$ cat src/rtl/shadow_pkg.sv
// Shared types, constants and helper functions for the byte-serial Shadow engine.
package shadow_pkg;

   localparam int BR_W    = 8;
   localparam int KEY_ROT = 13;
   localparam int KEY_MAX = 128;

   typedef enum logic [1:0] {
      IDLE = 2'd0,
      WIND = 2'd1,
      RUN  = 2'd2,
      DONE = 2'd3
   } state_t;

   function automatic logic [BR_W-1:0] rotl8(input logic [BR_W-1:0] x, input int unsigned n);
      int unsigned s;
      s = n % BR_W;
      return (x << s) | (x >> ((BR_W - s) % BR_W));
   endfunction

   function automatic logic [BR_W-1:0] f(input logic [BR_W-1:0] x);
      return (rotl8(x, 1) & rotl8(x, 7)) ^ rotl8(x, 2);
   endfunction

   function automatic logic [KEY_MAX-1:0] key_mask(input int w);
      if (w >= KEY_MAX)
         return '1;
      return (KEY_MAX'(1) << w) - KEY_MAX'(1);
   endfunction

   // Key schedule works on a KEY_MAX container; w selects the live width.
   function automatic logic [KEY_MAX-1:0] key_fwd(input logic [KEY_MAX-1:0] k, input int w,
                                                  input logic [5:0] r);
      return (((k << KEY_ROT) | (k >> (w - KEY_ROT))) & key_mask(w))
             ^ {{(KEY_MAX-6){1'b0}}, r};
   endfunction

   function automatic logic [KEY_MAX-1:0] key_inv(input logic [KEY_MAX-1:0] k, input int w,
                                                  input logic [5:0] r);
      logic [KEY_MAX-1:0] x;
      x = k ^ {{(KEY_MAX-6){1'b0}}, r - 6'd1};
      return ((x >> KEY_ROT) | (x << (w - KEY_ROT))) & key_mask(w);
   endfunction

endpackage

$ cat src/rtl/shadow_serial_core_branch.sv
// Combinational two-branch Feistel step, forward or inverse.
module shadow_branch
   import shadow_pkg::*;
(
   input  logic [BR_W-1:0] in0,
   input  logic [BR_W-1:0] in1,
   input  logic [BR_W-1:0] k,
   input  logic            inv,
   output logic [BR_W-1:0] out0,
   output logic [BR_W-1:0] out1
);

   assign out0 = inv ? in1 : (in1 ^ f(in0) ^ k);
   assign out1 = inv ? (in0 ^ f(in1) ^ k) : in0;

endmodule

$ cat src/rtl/shadow_serial_core.sv
// Byte-serial Shadow block cipher: one branch step per cycle, encrypt or decrypt.
//
// state | meaning
// IDLE  | waiting for start; done may be pulsing from the previous operation
// WIND  | decrypt only: rolls the key schedule forward to the last round key
// RUN   | one branch step per cycle; round permute and key update on last step
// DONE  | result ready; publishes dout and pulses done on the way back to IDLE
module shadow_serial_core
   import shadow_pkg::*;
#(
   parameter int BLOCK_W = 32,
   parameter int KEY_W   = 2*BLOCK_W,
   parameter int ROUNDS  = 16
) (
   input  logic               clk,
   input  logic               rst,
   input  logic               start,
   input  logic               mode,
   input  logic [BLOCK_W-1:0] din,
   input  logic [KEY_W-1:0]   key,
   output logic               busy,
   output logic               done,
   output logic [BLOCK_W-1:0] dout
);

   localparam int NBR   = BLOCK_W / 16;
   localparam int NSTEP = 2 * NBR;
   localparam int SW    = $clog2(NSTEP);
   localparam int PW    = $clog2(NBR);

   localparam logic [SW-1:0] LAST_STEP = SW'(NSTEP - 1);
   localparam logic [5:0]    LAST_RND  = 6'(ROUNDS - 1);
   localparam logic [5:0]    WIND_END  = 6'(ROUNDS - 2);

   state_t               r_fsm;
   logic                 r_mode;
   logic [SW-1:0]        r_step;
   logic [5:0]           r_rnd;
   logic [BLOCK_W-1:0]   r_state;
   logic [KEY_W-1:0]     r_key;

   logic [PW-1:0]        w_pair;
   logic [BLOCK_W-1:0]   w_rk;
   logic [BR_W-1:0]      w_u;
   logic [BR_W-1:0]      w_v;
   logic [BR_W-1:0]      w_kb;
   logic [BR_W-1:0]      w_out0;
   logic [BR_W-1:0]      w_out1;
   logic [BLOCK_W-1:0]   w_state_step;
   logic [BLOCK_W-1:0]   w_state_next;
   logic                 w_last;
   logic                 w_final;
   logic [KEY_W-1:0]     w_key_fwd;
   logic [KEY_W-1:0]     w_key_inv;

   shadow_branch u_branch (
      .in0  (w_u),
      .in1  (w_v),
      .k    (w_kb),
      .inv  (r_mode),
      .out0 (w_out0),
      .out1 (w_out1)
   );

   assign w_key_fwd = KEY_W'(key_fwd(KEY_MAX'(r_key), KEY_W, r_rnd));
   assign w_key_inv = KEY_W'(key_inv(KEY_MAX'(r_key), KEY_W, r_rnd));

   // Step j works on pair (j mod NBR) with round-key byte j; decrypt walks j downwards.
   always_comb begin
      w_pair = r_step[PW-1:0];
      w_rk   = r_key[KEY_W-1 -: BLOCK_W];
      w_kb   = w_rk[BLOCK_W-1-BR_W*int'(r_step) -: BR_W];
      w_u    = r_state[BLOCK_W-1-16*int'(w_pair) -: BR_W];
      w_v    = r_state[BLOCK_W-1-BR_W-16*int'(w_pair) -: BR_W];

      w_state_step = r_state;
      w_state_step[BLOCK_W-1-16*int'(w_pair) -: BR_W]      = w_out0;
      w_state_step[BLOCK_W-1-BR_W-16*int'(w_pair) -: BR_W] = w_out1;

      w_last  = r_mode ? (r_step == '0) : (r_step == LAST_STEP);
      w_final = r_mode ? (r_rnd == 6'd0) : (r_rnd == LAST_RND);

      w_state_next = w_state_step;
      if (w_last && !w_final) begin
         if (r_mode)
            w_state_next = {w_state_step[BR_W-1:0], w_state_step[BLOCK_W-1:BR_W]};
         else
            w_state_next = {w_state_step[BLOCK_W-BR_W-1:0], w_state_step[BLOCK_W-1 -: BR_W]};
      end
   end

   always_ff @(posedge clk or posedge rst) begin
      if (rst) begin
         r_fsm   <= IDLE;
         r_mode  <= 1'b0;
         r_step  <= '0;
         r_rnd   <= '0;
         r_state <= '0;
         r_key   <= '0;
         busy    <= 1'b0;
         done    <= 1'b0;
         dout    <= '0;
      end else begin
         done <= 1'b0;
         case (r_fsm)
            IDLE: begin
               if (start) begin
                  r_mode  <= mode;
                  r_state <= din;
                  r_key   <= key;
                  r_rnd   <= '0;
                  busy    <= 1'b1;
                  if (mode) begin
                     r_step <= LAST_STEP;
                     r_fsm  <= WIND;
                  end else begin
                     r_step <= '0;
                     r_fsm  <= RUN;
                  end
               end
            end
            WIND: begin
               r_key <= w_key_fwd;
               if (r_rnd == WIND_END) begin
                  r_rnd <= LAST_RND;
                  r_fsm <= RUN;
               end else begin
                  r_rnd <= r_rnd + 6'd1;
               end
            end
            RUN: begin
               r_state <= w_state_next;
               r_step  <= r_mode ? (r_step - 1'b1) : (r_step + 1'b1);
               if (w_last) begin
                  r_key <= r_mode ? w_key_inv : w_key_fwd;
                  if (w_final) begin
                     busy  <= 1'b0;
                     r_fsm <= DONE;
                  end else begin
                     r_rnd <= r_mode ? (r_rnd - 6'd1) : (r_rnd + 6'd1);
                  end
               end
            end
            DONE: begin
               done  <= 1'b1;
               dout  <= r_state;
               r_fsm <= IDLE;
            end
            default: r_fsm <= IDLE;
         endcase
      end
   end

endmodule

$ cat config.mk
export PLATFORM = ihp-sg13g2
export DESIGN_NAME = shadow_serial_core
export DESIGN_NICKNAME = d
export VERILOG_FILES = /design/src/rtl/shadow_pkg.sv /design/src/rtl/shadow_serial_core_branch.sv /design/src/rtl/shadow_serial_core.sv
export SDC_FILE = /design/constraint.sdc
export NUM_CORES = 1
export LEC_CHECK = 0
export BUFFER_PORTS_ARGS = -buffer_cell sg13g2_buf_2
export CORE_MARGIN = 22
export CORE_UTILIZATION = 36
export DETAILED_ROUTE_END_ITERATION = 16
export GPL_ROUTABILITY_DRIVEN = 0
export RECOVER_POWER = 25
export SYNTH_ARGS = -nofsm -noshare
export SYNTH_HDL_FRONTEND = slang
export SYNTH_SLANG_ARGS = --single-unit
$ cat constraint.sdc
create_clock -name clk -period 6.45 [get_ports clk]
set_input_delay 0.645 -clock clk [delete_from_list [all_inputs] [get_ports clk]]
set_output_delay 0.645 -clock clk [all_outputs]
set_load 0.03 [all_outputs]
### After elaboration in Yosys (flattened, before gate mapping)

Cells that the tools add are included.

* muxes and demuxes: 35
* reductions and logical operators: 13
* equality and inequality tests: 11
* $mul: 0
* shifts and indexed selects: 7
* divide/modulo/power cells: 0
* magnitude comparators: 0
* add/sub/neg operators: 9
* bitwise gates (word level): 18

Operators with widths (count)
* two-way mux 64 bit: 3
* one-hot mux 64 bit (3 select lines): 1
* XOR 64 x 6 -> 64 bit: 2
* variable part select 39 x 6 -> 8 bit: 3
* two-way mux 32 bit: 3
* variable shift 8 x 33 -> 39 bit, first input constant: 2
* variable part select 8 x 33 -> 39 bit: 2
* negator 6 -> 33 bit: 2
* bitwise mux 32 bit: 2
* bitwise OR 51 x 64 -> 64 bit: 1
* bitwise OR 64 x 13 -> 64 bit: 1
* one-hot mux 32 bit (2 select lines): 1
* XOR 8 bit: 6
* two-way mux 6 bit: 5
* one-hot mux 6 bit (3 select lines): 1
* subtractor 5 x 5 -> 6 bit, first input constant: 3
* AND 8 bit: 2
* two-way mux 2 bit: 8
* two-way mux 8 bit: 2
* bitwise OR 8 x 1 -> 8 bit: 2
* bitwise OR 8 x 2 -> 8 bit: 2
* bitwise OR 8 x 7 -> 8 bit: 2
* == test 6 x 4 -> 1 bit, second input constant: 2
* AND reduction 4 bit: 3
* other kinds (19): 32

* latch bits: 0
* memories kept: 0
* input bits: 100
* output and inout port bits: 34
* register bits: 141
* logic and storage cells: 102
* bits in writable memories: 0
* bits in read-only memories: 0

### Longest topological paths before layout

Gate-level depths: netlist (run 1).

* depth in word-level cells: 14
* mapped depth: 10
* mapped depth without buffers: 6

### Cells and area by module

Synthesis (run 1) repeated with hierarchy kept, for this count alone.

* cell total of the unflattened synthesis: 1294
* area, all modules: 19104.3 um^2

By module, submodules not included
* shadow_serial_core: times used 1, area each 18151.7 um^2, cells an instance 1213
* shadow_branch: times used 1, area each 952.6 um^2, cells an instance 81

### Worst setup path after synthesis (run 1)

OpenSTA, ideal clock, no wires.

* path kind: input-to-reg
* start: in start
* end: reg r_rnd[1]
* data required time: 6.311 ns
* stages on the path: 7
* buffers on the path: 2
* setup time: 0.139 ns
* data arrival time: 1.293 ns
* path slack: 5.018 ns
* cell sequence: or2_1 a22oi_1 buf_1 or2_1 buf_2 o21ai_1 a221oi_1

* longest elaborated chain between the ends: 2

RTL lines
* from (decl): RTL line shadow_serial_core.sv:17 `input logic start,`
* inequality test 2 bit (no source line)
* AND reduction 4 bit (no source line)
* to (signal assigned): RTL line shadow_serial_core.sv:128 `r_rnd <= r_rnd + 6'd1;`
* to (signal assigned): RTL line shadow_serial_core.sv:140 `r_rnd <= r_mode ? (r_rnd - 6'd1) : (r_rnd + 6'd1);`
* to (decl): RTL line shadow_serial_core.sv:38 `logic [5:0] r_rnd;`

Every way passes these cells.
A chain may end at the register's enable or synchronous reset.

==> results.json, run 1 <==
{
  "critPathKind": "in2async",
  "setup-tns-final_ns": 0,
  "syn_avg_cell_area_sq_um": 14.2,
  "grt_pass1_wl_um": 73300,
  "r2r_cells": 6,
  "cts_num_sinks": 141,
  "place_area_sq_um": 19800,
  "peakVddDrop_uv": 7630,
  "synthMuxAreaShare_pct": 6.57,
  "hpwl_um": 39600,
  "violations": "fanout limit",
  "critPathMaxStageDelay_ns": 0.26,
  "crit_top_cell": "buf_1",
  "synth-simple-area-share_pct": 17.0,
  "hold_class": "reg2reg",
  "cts_setup_buffers": 0,
  "die_w_um": 273,
  "clk_pin_slew_ns": 0.03,
  "cts_root_buf": "buf_8",
  "powerDensity_nw_per_um2": 277,
  "fin_area_sq_um": 21300,
  "placementRows": 60,
  "hold_viol": 0,
  "drc": 0,
  "drv_slew": 0,
  "drv_fanout": 1,
  "cts_tree": "built",
  "metal2_usage_pct": 19.9,
  "p_leak_nw": 2020,
  "cap_viol_max_count": 0,
  "start_util_pct": 36.3,
  "grt_usage_pct": 8.67,
  "dieArea_sq_um": 74300,
  "h-tree-depth": 5,
  "cp.required_ns": 6.65,
  "antenna-diode-count": 0,
  "worstPathMaxFanout": 8,
  "synth_compound_area_share_pct": 22.1,
  "gr-usage-metal3_pct": 15.0,
  "ys_seq_area_share_pct": 36.7,
  "grt_max_degree": 17,
  "die_h_um": 273,
  "vias": 10200,
  "total_power_mw": 5.92,
  "grt.overflow.total": 0,
  "end_kind": "async pin",
  "first_iter_violations": 592,
  "vias_per_cell": 6.60,
  "nets": 1635,
  "core_area_sq_um": 51800,
  "wire_per_inst_um": 31.9,
  "max_freq_mhz": 508,
  "ctsHoldBuffers": 0,
  "cts_buffers": 49,
  "tightest_slew_ns": 0.441,
  "fin_crit_sh_pct": 30.5,
  "ys_ff_latch": 141,
  "io-pin-count": 134,
  "cp-start-kind": "input port",
  "ys_warn_count": 1,
  "rsz0062_at_grt": "no",
  "netlist_area_sq_um": 18800,
  "worstHoldPathCells": 2,
  "final-setup-viol-count": 0,
  "grt-busiest-layer": "Metal2",
  "tap_cells": 0,
  "maxSlewHeadroom_pct": 82.4,
  "grt_antenna_before_repair": 0,
  "metal4_usage_pct": 0.288,
  "drtAntennaViolNets": 0,
  "drive_above_1_share_pct": 10.8,
  "synth_flop_cell": "dfrbpq_1",
  "min_period_ns": 1.97,
  "numPortBuffers": 133,
  "synth_nets": 1429,
  "first_pass_iters": 5,
  "grt_pass1_vias": 10200,
  "cts_buffer_depth": 3,
  "skew_ns": 0.00589,
  "crit_slowest_cell": "buf_1",
  "clock_latency_ns": 0.37,
  "area_delta_synth_final_pct": 13.4,
  "cp_data_arrival_time_ns": 2.17,
  "rrSetupSlack_ns": 4.49,
  "post_cts_resized": 0,
  "netlist_instances": 1329,
  "wl_um": 49400,
  "status": "finished, violations left",
  "path_cells": "buf_2, inv_1, buf_1, buf_1, buf_1, buf_1, buf_1, buf_1",
  "synth.distinct_cells": 36,
  "synth_xor_area_share_pct": 8.10,
  "synth_comb_area_leader": "compound AO/OA/AOI/OAI gates"
}
## flip-flops by register name, summed over array words and instances, names as in the netlist
signal	flops
r_mode	1
r_key	64
busy	1
r_rnd	6
r_state	32
r_step	2
dout	32
r_fsm	2
done	1
## through the flow
stage	cells	worst slack, ns	utilization [%]	hold WS [ns]
floorplan	1329	3.19	-	0.286
CTS	1546	4.49	41.3	0.283
global placement	1484	4.14	38.3	0.272
detailed placement	1484	4.08	38.3	0.275
finish	1546	4.48	41.2	0.279
global route	1546	4.35	41.2	0.296
## per-layer routing
metal	part of all wire (%)	wire (um)
Metal4	5.0	2470
Metal3	48	23800
Metal5	0.32	157
Metal2	46	22900
## cell usage in the layout, fill, tap and decap left out, drive strengths merged
cell type  instances
buf              337
o21ai            203
nand2            146
dfrbpq           141
nor2             131
inv               97
a22oi             81
mux2              68
xnor2             67
a21oi             52
a221oi            41
xor2              38
a21o              28
or2               27
nand3             19
nand2b            15
and2              13
nor3              11
and4               8
nand3b             7
nor2b              7
nand4              4
nor4               3
or4                1
or3                1
## cells in the mapped netlist, types with 2 or more instances
cell      instances  share of area, %
nor2_1          128               4.9
inv_1            80               2.3
dfrbpq_1        141                37
a22oi_1          81               4.7
and4_1            4              0.31
buf_1            80               3.1
buf_8            12               1.5
nand4_1           4              0.23
and2_1           13              0.63
buf_2            32               1.5
nor2b_1           6              0.29
and4_2            4              0.35
nor4_2            2              0.23
xnor2_1          67               5.2
inv_2             4              0.15
nand2b_1         15              0.72
or2_1            27               1.3
xor2_1           38               2.9
buf_4             8              0.62
a221oi_1         41               3.2
nand3_1          19              0.92
a21o_1           28               1.9
nand3b_1          7              0.47
a21oi_2           4              0.31
mux2_1           67               6.5
o21ai_1         203               9.8
nor3_1           11              0.53
nor2_2            3              0.17
a21oi_1          48               2.3
nand2_1         146               5.6
## critical path: cells and delay by family
kind	cells	cell delay, ns
buffers and inverters	8	1.52
## kinds of logic (layout without fill, tap and decap cells)
logic type	after synthesis	count (layout)
compound gates	405	405
xor+xnor	105	105
buf+inv	217	434
flops	141	141
mux	68	68
simple gates	393	393
## power by group
| group | switching, mW | internal (mW) |
|---|---|---|
| registers | 0.347 | 1.79 |
| clock network | 0.324 | 0.741 |
| logic | 1.64 | 1.08 |
| total | 2.31 | 3.61 |
## final timing paths
kind                            startpoint          end
worst max-delay path                   rst    r_key[22]
worst min-delay path               dout[7]      dout[7]
worst max register to register    r_rnd[5]  r_state[30]
worst min register to register     dout[7]      dout[7]
max in group clk                  r_rnd[5]  r_state[30]
min in group asynchronous              rst         busy
## layout make-up
cell class              instances  area, sq um
flip-flops and latches        141         6910
clock buffers                  49         1500
inverters                      84          464
multi-input cells             971        10100
repair buffers                288         2270
fillers                      3294        30500
clock inverters                13         70.8
Power figures use the tool's default switching activity.
==> inputs of run 2 (changes only) <==
Clock period 6.45 ns to 1.6 ns, I/O delays scaled along.
==> results.json, run 2 (synthesis results as in run 1) <==
{
  "status": "finished, violations left",
  "violations": "fanout limit",
  "critical-path-top-delay-family": "buffers and inverters",
  "dp.cells": 1518,
  "hold_class": "in2reg",
  "fin_area_sq_um": 21800,
  "startpoint": "r_step[1]",
  "p_leak_nw": 2000,
  "cp_data_arrival_time_ns": 1.76,
  "wire_per_inst_um": 32.2,
  "wl_um": 50900,
  "critPathKind": "reg2reg",
  "place_area_sq_um": 20200,
  "r2r_end": "r_key[28]",
  "finalCoreUtilization_pct": 42.0,
  "cts_tree": "built",
  "hold_viol": 0,
  "layout_commonest_cell": "o21ai_1",
  "dieArea_sq_um": 74300,
  "fin_crit_sh_pct": 94.7,
  "worstPathMaxFanout": 8,
  "clock_latency_ns": 0.38,
  "total_power_mw": 24.3,
  "cts_setup_buffers": 0,
  "crit_slowest_cell": "dfrbpq_2",
  "min_period_ns": 1.51,
  "core_area_sq_um": 51800,
  "fill_cells": 3243,
  "nets": 1673,
  "largest_reg_flops": 64,
  "final-setup-viol-count": 0,
  "start_util_pct": 36.3,
  "cts_num_sinks": 141,
  "grt_usage_pct": 8.98,
  "setup-tns-final_ns": 0,
  "cts_buffer_depth": 3,
  "powerDensity_nw_per_um2": 1110,
  "cp-endpoint": "r_key[28]",
  "r2r_cells": 8,
  "max_freq_mhz": 660,
  "critical_path_depth": 8,
  "io-pin-count": 134,
  "drive_above_1_share_pct": 14.6,
  "hpwl_um": 40800,
  "grt_max_degree": 17,
  "final_cells": 1584,
  "drv_fanout": 1,
  "whs_ns": 0.0117,
  "numPortBuffers": 133,
  "grt_antenna_before_repair": 0,
  "placementRows": 60,
  "r2r-start": "r_step[1]",
  "end_kind": "flip-flop",
  "antenna-diode-count": 0,
  "holdCritStartpoint": "din[22]",
  "cp.required_ns": 1.84,
  "grt.overflow.total": 0,
  "path_cells": "buf_1, nor2b_2, mux2_1, a22oi_1, buf_2, buf_2, buf_1, a22oi_1",
  "grt_pass1_vias": 10400,
  "cts_buffers": 49,
  "tightest_slew_ns": 0.292,
  "vias": 10500,
  "vias_per_cell": 6.60,
  "grt_pass1_wl_um": 75900,
  "drc": 0,
  "first_pass_iters": 5,
  "first_iter_violations": 629,
  "cap_viol_max_count": 0,
  "rrSetupSlack_ns": 0.09,
  "largestRegisters": "r_key: 64 flops, dout: 32 flops, r_state: 32 flops",
  "critPathMaxStageDelay_ns": 0.22,
  "clk_pin_slew_ns": 0.03,
  "drv_slew": 0,
  "die_w_um": 273,
  "area_delta_synth_final_pct": 15.8,
  "dp_slack_ns": 0.0661,
  "peakVddDrop_uv": 75300,
  "skew_ns": 0.00920,
  "die_h_um": 273,
  "rsz0062_at_grt": "no",
  "final_cell_mix": "203 x o21ai_1, 161 x buf_1, 159 x buf_2, 146 x nand2_1, 140 x dfrbpq_1",
  "path_buf_inv": 4,
  "maxSlewHeadroom_pct": 88.4,
  "top_register": "r_key",
  "h-tree-depth": 5,
  "setup_ws_ns": 0.0854,
  "tap_cells": 0,
  "drtAntennaViolNets": 0,
  "cp-start-kind": "flip-flop",
  "cts_root_buf": "buf_8"
}
run 2: repair_timing:
item / CTS / global route
gates resized for setup: 0 / 7
endpoints found under the hold margin: 4 / 0
setup endpoints to repair: 0 / 23
hold buffers: 4 / 0
run 2: layout make-up:
type	instances	area [sq um]	area share [%]
multi-input cells	971	10100	46.5
flip-flops and latches	141	6910	31.7
repair buffers	326	2710	12.4
clock buffers	49	1500	6.90
inverters	84	464	2.13
clock inverters	13	70.8	0.325
run 2: tightest hold or removal path, delay by kind of cell:
family          cells  cell delay (ns)
compound gates      1             0.05
buf+inv             1             0.06
simple gates        1             0.05
run 2: worst min-delay path by stage:
stage	end	slack (ns)	cells after the start
2_1_floorplan	r_mode	0.26	2
3_3_place_gp	dout[5]	0.27	2
3_5_place_dp	dout[5]	0.28	2
4_1_cts	r_state[22]	0.002	3
5_1_grt	r_state[22]	0.00008	3
6_report	r_state[22]	0.01	3
run 2: power by group:
group / total [mW] / switching, mW / internal, mW
clock: 4.34 / 1.35 / 2.99
combinational: 11.2 / 6.64 / 4.61
sequential: 8.69 / 1.47 / 7.21
run 2: metal layers:
metal   global-route usage (%)  routed length (um)  vias to the layer above
Metal5                       0                 106                        -
Metal2                    20.3               23700                     4864
Metal4                   0.518                2720                       10
Metal3                    15.6               24400                      420
Metal1                       -                   -                     5166
==> inputs of run 3 (changes only) <==
Settings changed: ABC_AREA set to 1, PLACE_DENSITY_LB_ADDON set to 0.25.
==> results.json, run 3 <==
{
  "r2r-start": "r_step[0]",
  "h-tree-depth": 5,
  "netlist_area_sq_um": 18100,
  "powerDensity_nw_per_um2": 393,
  "final-setup-viol-count": 27,
  "cp_data_arrival_time_ns": 1.93,
  "area_delta_synth_final_pct": 26.4,
  "placementRows": 59,
  "ys_ff_latch": 141,
  "critPathKind": "reg2reg",
  "startpoint": "r_step[0]",
  "wire_per_inst_um": 28.3,
  "final_cell_mix": "310 x nand2_1, 214 x buf_1, 183 x nand3_1, 175 x buf_2, 148 x nand2_2",
  "top_register": "r_key",
  "hold_class": "in2reg",
  "synth.most_common_cell": "nand2_1",
  "hold_path_end": "r_key[53]",
  "io-pin-count": 134,
  "drv_fanout": 1,
  "setup_ws_ns": -0.0810,
  "synth_nets": 1501,
  "status": "finished, violations left",
  "layout_commonest_cell": "nand2_1",
  "antenna-diode-count": 0,
  "synth.distinct_cells": 28,
  "max_freq_mhz": 595,
  "cts_root_buf": "buf_8",
  "worstPathMaxFanout": 8,
  "cts_buffers": 49,
  "cap_viol_max_count": 0,
  "die_h_um": 268,
  "largest_reg_flops": 64,
  "cp-start-kind": "flip-flop",
  "numPortBuffers": 133,
  "cts_tree": "built",
  "synth_top_area_cell": "dfrbpq_1",
  "synthTopCellsByCount": "387 x nand2_1, 183 x nand3_1, 141 x dfrbpq_1",
  "cts_num_sinks": 141,
  "skew_ns": 0.00781,
  "r2r_cells": 18,
  "peakVddDrop_uv": 9650,
  "grt_usage_pct": 9.11,
  "start_util_pct": 36.3,
  "drv_slew": 0,
  "drc": 0,
  "holdCritStartpoint": "key[53]",
  "fin_crit_sh_pct": 105,
  "worstHoldPathCells": 3,
  "ys_top_cells_by_area": "dfrbpq_1 38%, nand2_1 15%, nand3_1 9.2%",
  "grt_max_degree": 17,
  "wl_um": 50700,
  "drive_above_1_share_pct": 24.7,
  "rrSetupSlack_ns": -0.08,
  "drtAntennaViolNets": 0,
  "largestRegisters": "r_key: 64 flops, dout: 32 flops, r_state: 32 flops",
  "synth_flop_cell": "dfrbpq_1",
  "min_period_ns": 1.68,
  "hpwl_um": 41100,
  "violations": "fanout limit, setup timing",
  "total_power_mw": 9.01,
  "p_leak_nw": 1810,
  "clock_latency_ns": 0.37,
  "end_kind": "flip-flop",
  "tap_cells": 0,
  "r2r_end": "r_state[18]",
  "grt_antenna_before_repair": 0,
  "ys_warn_count": 1,
  "netlist_instances": 1401,
  "cts_buffer_depth": 3,
  "cp.required_ns": 1.85,
  "vias": 11000,
  "vias_per_cell": 6.12,
  "finalCoreUtilization_pct": 45.9,
  "hold_viol": 0,
  "grt.overflow.total": 0,
  "first_iter_violations": 637,
  "yosysTopAreaCellShare_pct": 38.1,
  "grt_pass1_vias": 11000,
  "rsz0062_at_grt": "yes",
  "tightest_slew_ns": 0.279,
  "clk_pin_slew_ns": 0.03,
  "core_area_sq_um": 50000,
  "maxSlewHeadroom_pct": 88.9,
  "nets": 1884,
  "die_w_um": 268,
  "syn_avg_cell_area_sq_um": 12.9,
  "dieArea_sq_um": 72100,
  "ys_seq_area_share_pct": 38.1,
  "grt_pass1_wl_um": 75600,
  "first_pass_iters": 5
}
[run 3: how the worst max path moves through the flow]
stage	endpoint	slack [ns]	cells past startpoint
floorplan	busy	0.003	1
global placement	r_state[12]	-0.06	16
detailed placement	r_state[17]	-0.1	15
CTS	r_state[26]	-0.06	18
global route	r_state[20]	-0.20	16
finish	r_state[18]	-0.08	18
[run 3: final cells by class]
cell class | instances | area [sq um]
fillers | 3171 | 27100
flip-flops and latches | 141 | 6910
repair buffers | 424 | 3950
clock buffers | 49 | 1500
multi-input cells | 1033 | 9700
clock inverters | 13 | 70.8
inverters | 135 | 797
[run 3: report_power, final]
group,total [mW],switching [mW],internal (mW)
sequential,4.53,0,4.53
combinational,0.169,0.0921,0.0769
clock,4.32,1.33,2.99
total,9.01,1.42,7.59
[run 3: through the flow]
stage | instance area (sq um) | setup TNS [ns] | instances | setup slack (ns) | hold slack (ns)
floorplan | 18100 | 0 | 1401 | 0.00297 | 0.274
global placement | 20500 | -0.768 | 1701 | -0.0632 | 0.284
detailed placement | 20500 | -1.67 | 1701 | -0.0981 | 0.281
CTS | 22300 | -0.379 | 1775 | -0.0571 | 0.0175
global route | 22900 | -4.97 | 1795 | -0.199 | 0.0300
finish | 22900 | -1.04 | 1795 | -0.0810 | 0.0487
[run 3: cell families after synthesis]
kind of cell           Yosys count  synth area share [%]
flip-flops                     141                  38.1
AO/OA/AOI/OAI                  299                  16.0
XOR/XNOR                        15                  1.20
buffers and inverters          227                  10.3
AND/OR/NAND/NOR                683                  30.9
multiplexers                    36                  3.60
[run 3: timing repair]
action,4_1_cts,5_1_grt
hold endpoints to repair,2,0
setup endpoints to repair,31,58
cloned,0,0
gates resized for setup,19,104
hold buffers,2,0
pin swaps,18,84
setup buffers,10,22
[run 3: routing by layer]
metal   track usage [%]  wire length (um)  vias up
Metal1                -                 -     5544
Metal2             21.6             25000     5067
Metal3             14.8             22600      368
Metal4            0.893              3090        4
Metal5                0                43        -
[run 3: worst max-delay path: stages (launching register included)]
cell	delay (ns)
dfrbpq_2	0.24
buf_16	0.11
inv_16	0.03
buf_8	0.08
nand2_1	0.05
nand2_2	0.15
buf_8	0.13
nand3_1	0.04
nand2_1	0.12
nand2_1	0.06
nand3_1	0.08
nand2_1	0.06
nand2_2	0.08
nand2_2	0.05
nand2_1	0.06
a21oi_1	0.07
nand2_1	0.06
nand2_1	0.04
nand2_1	0.05
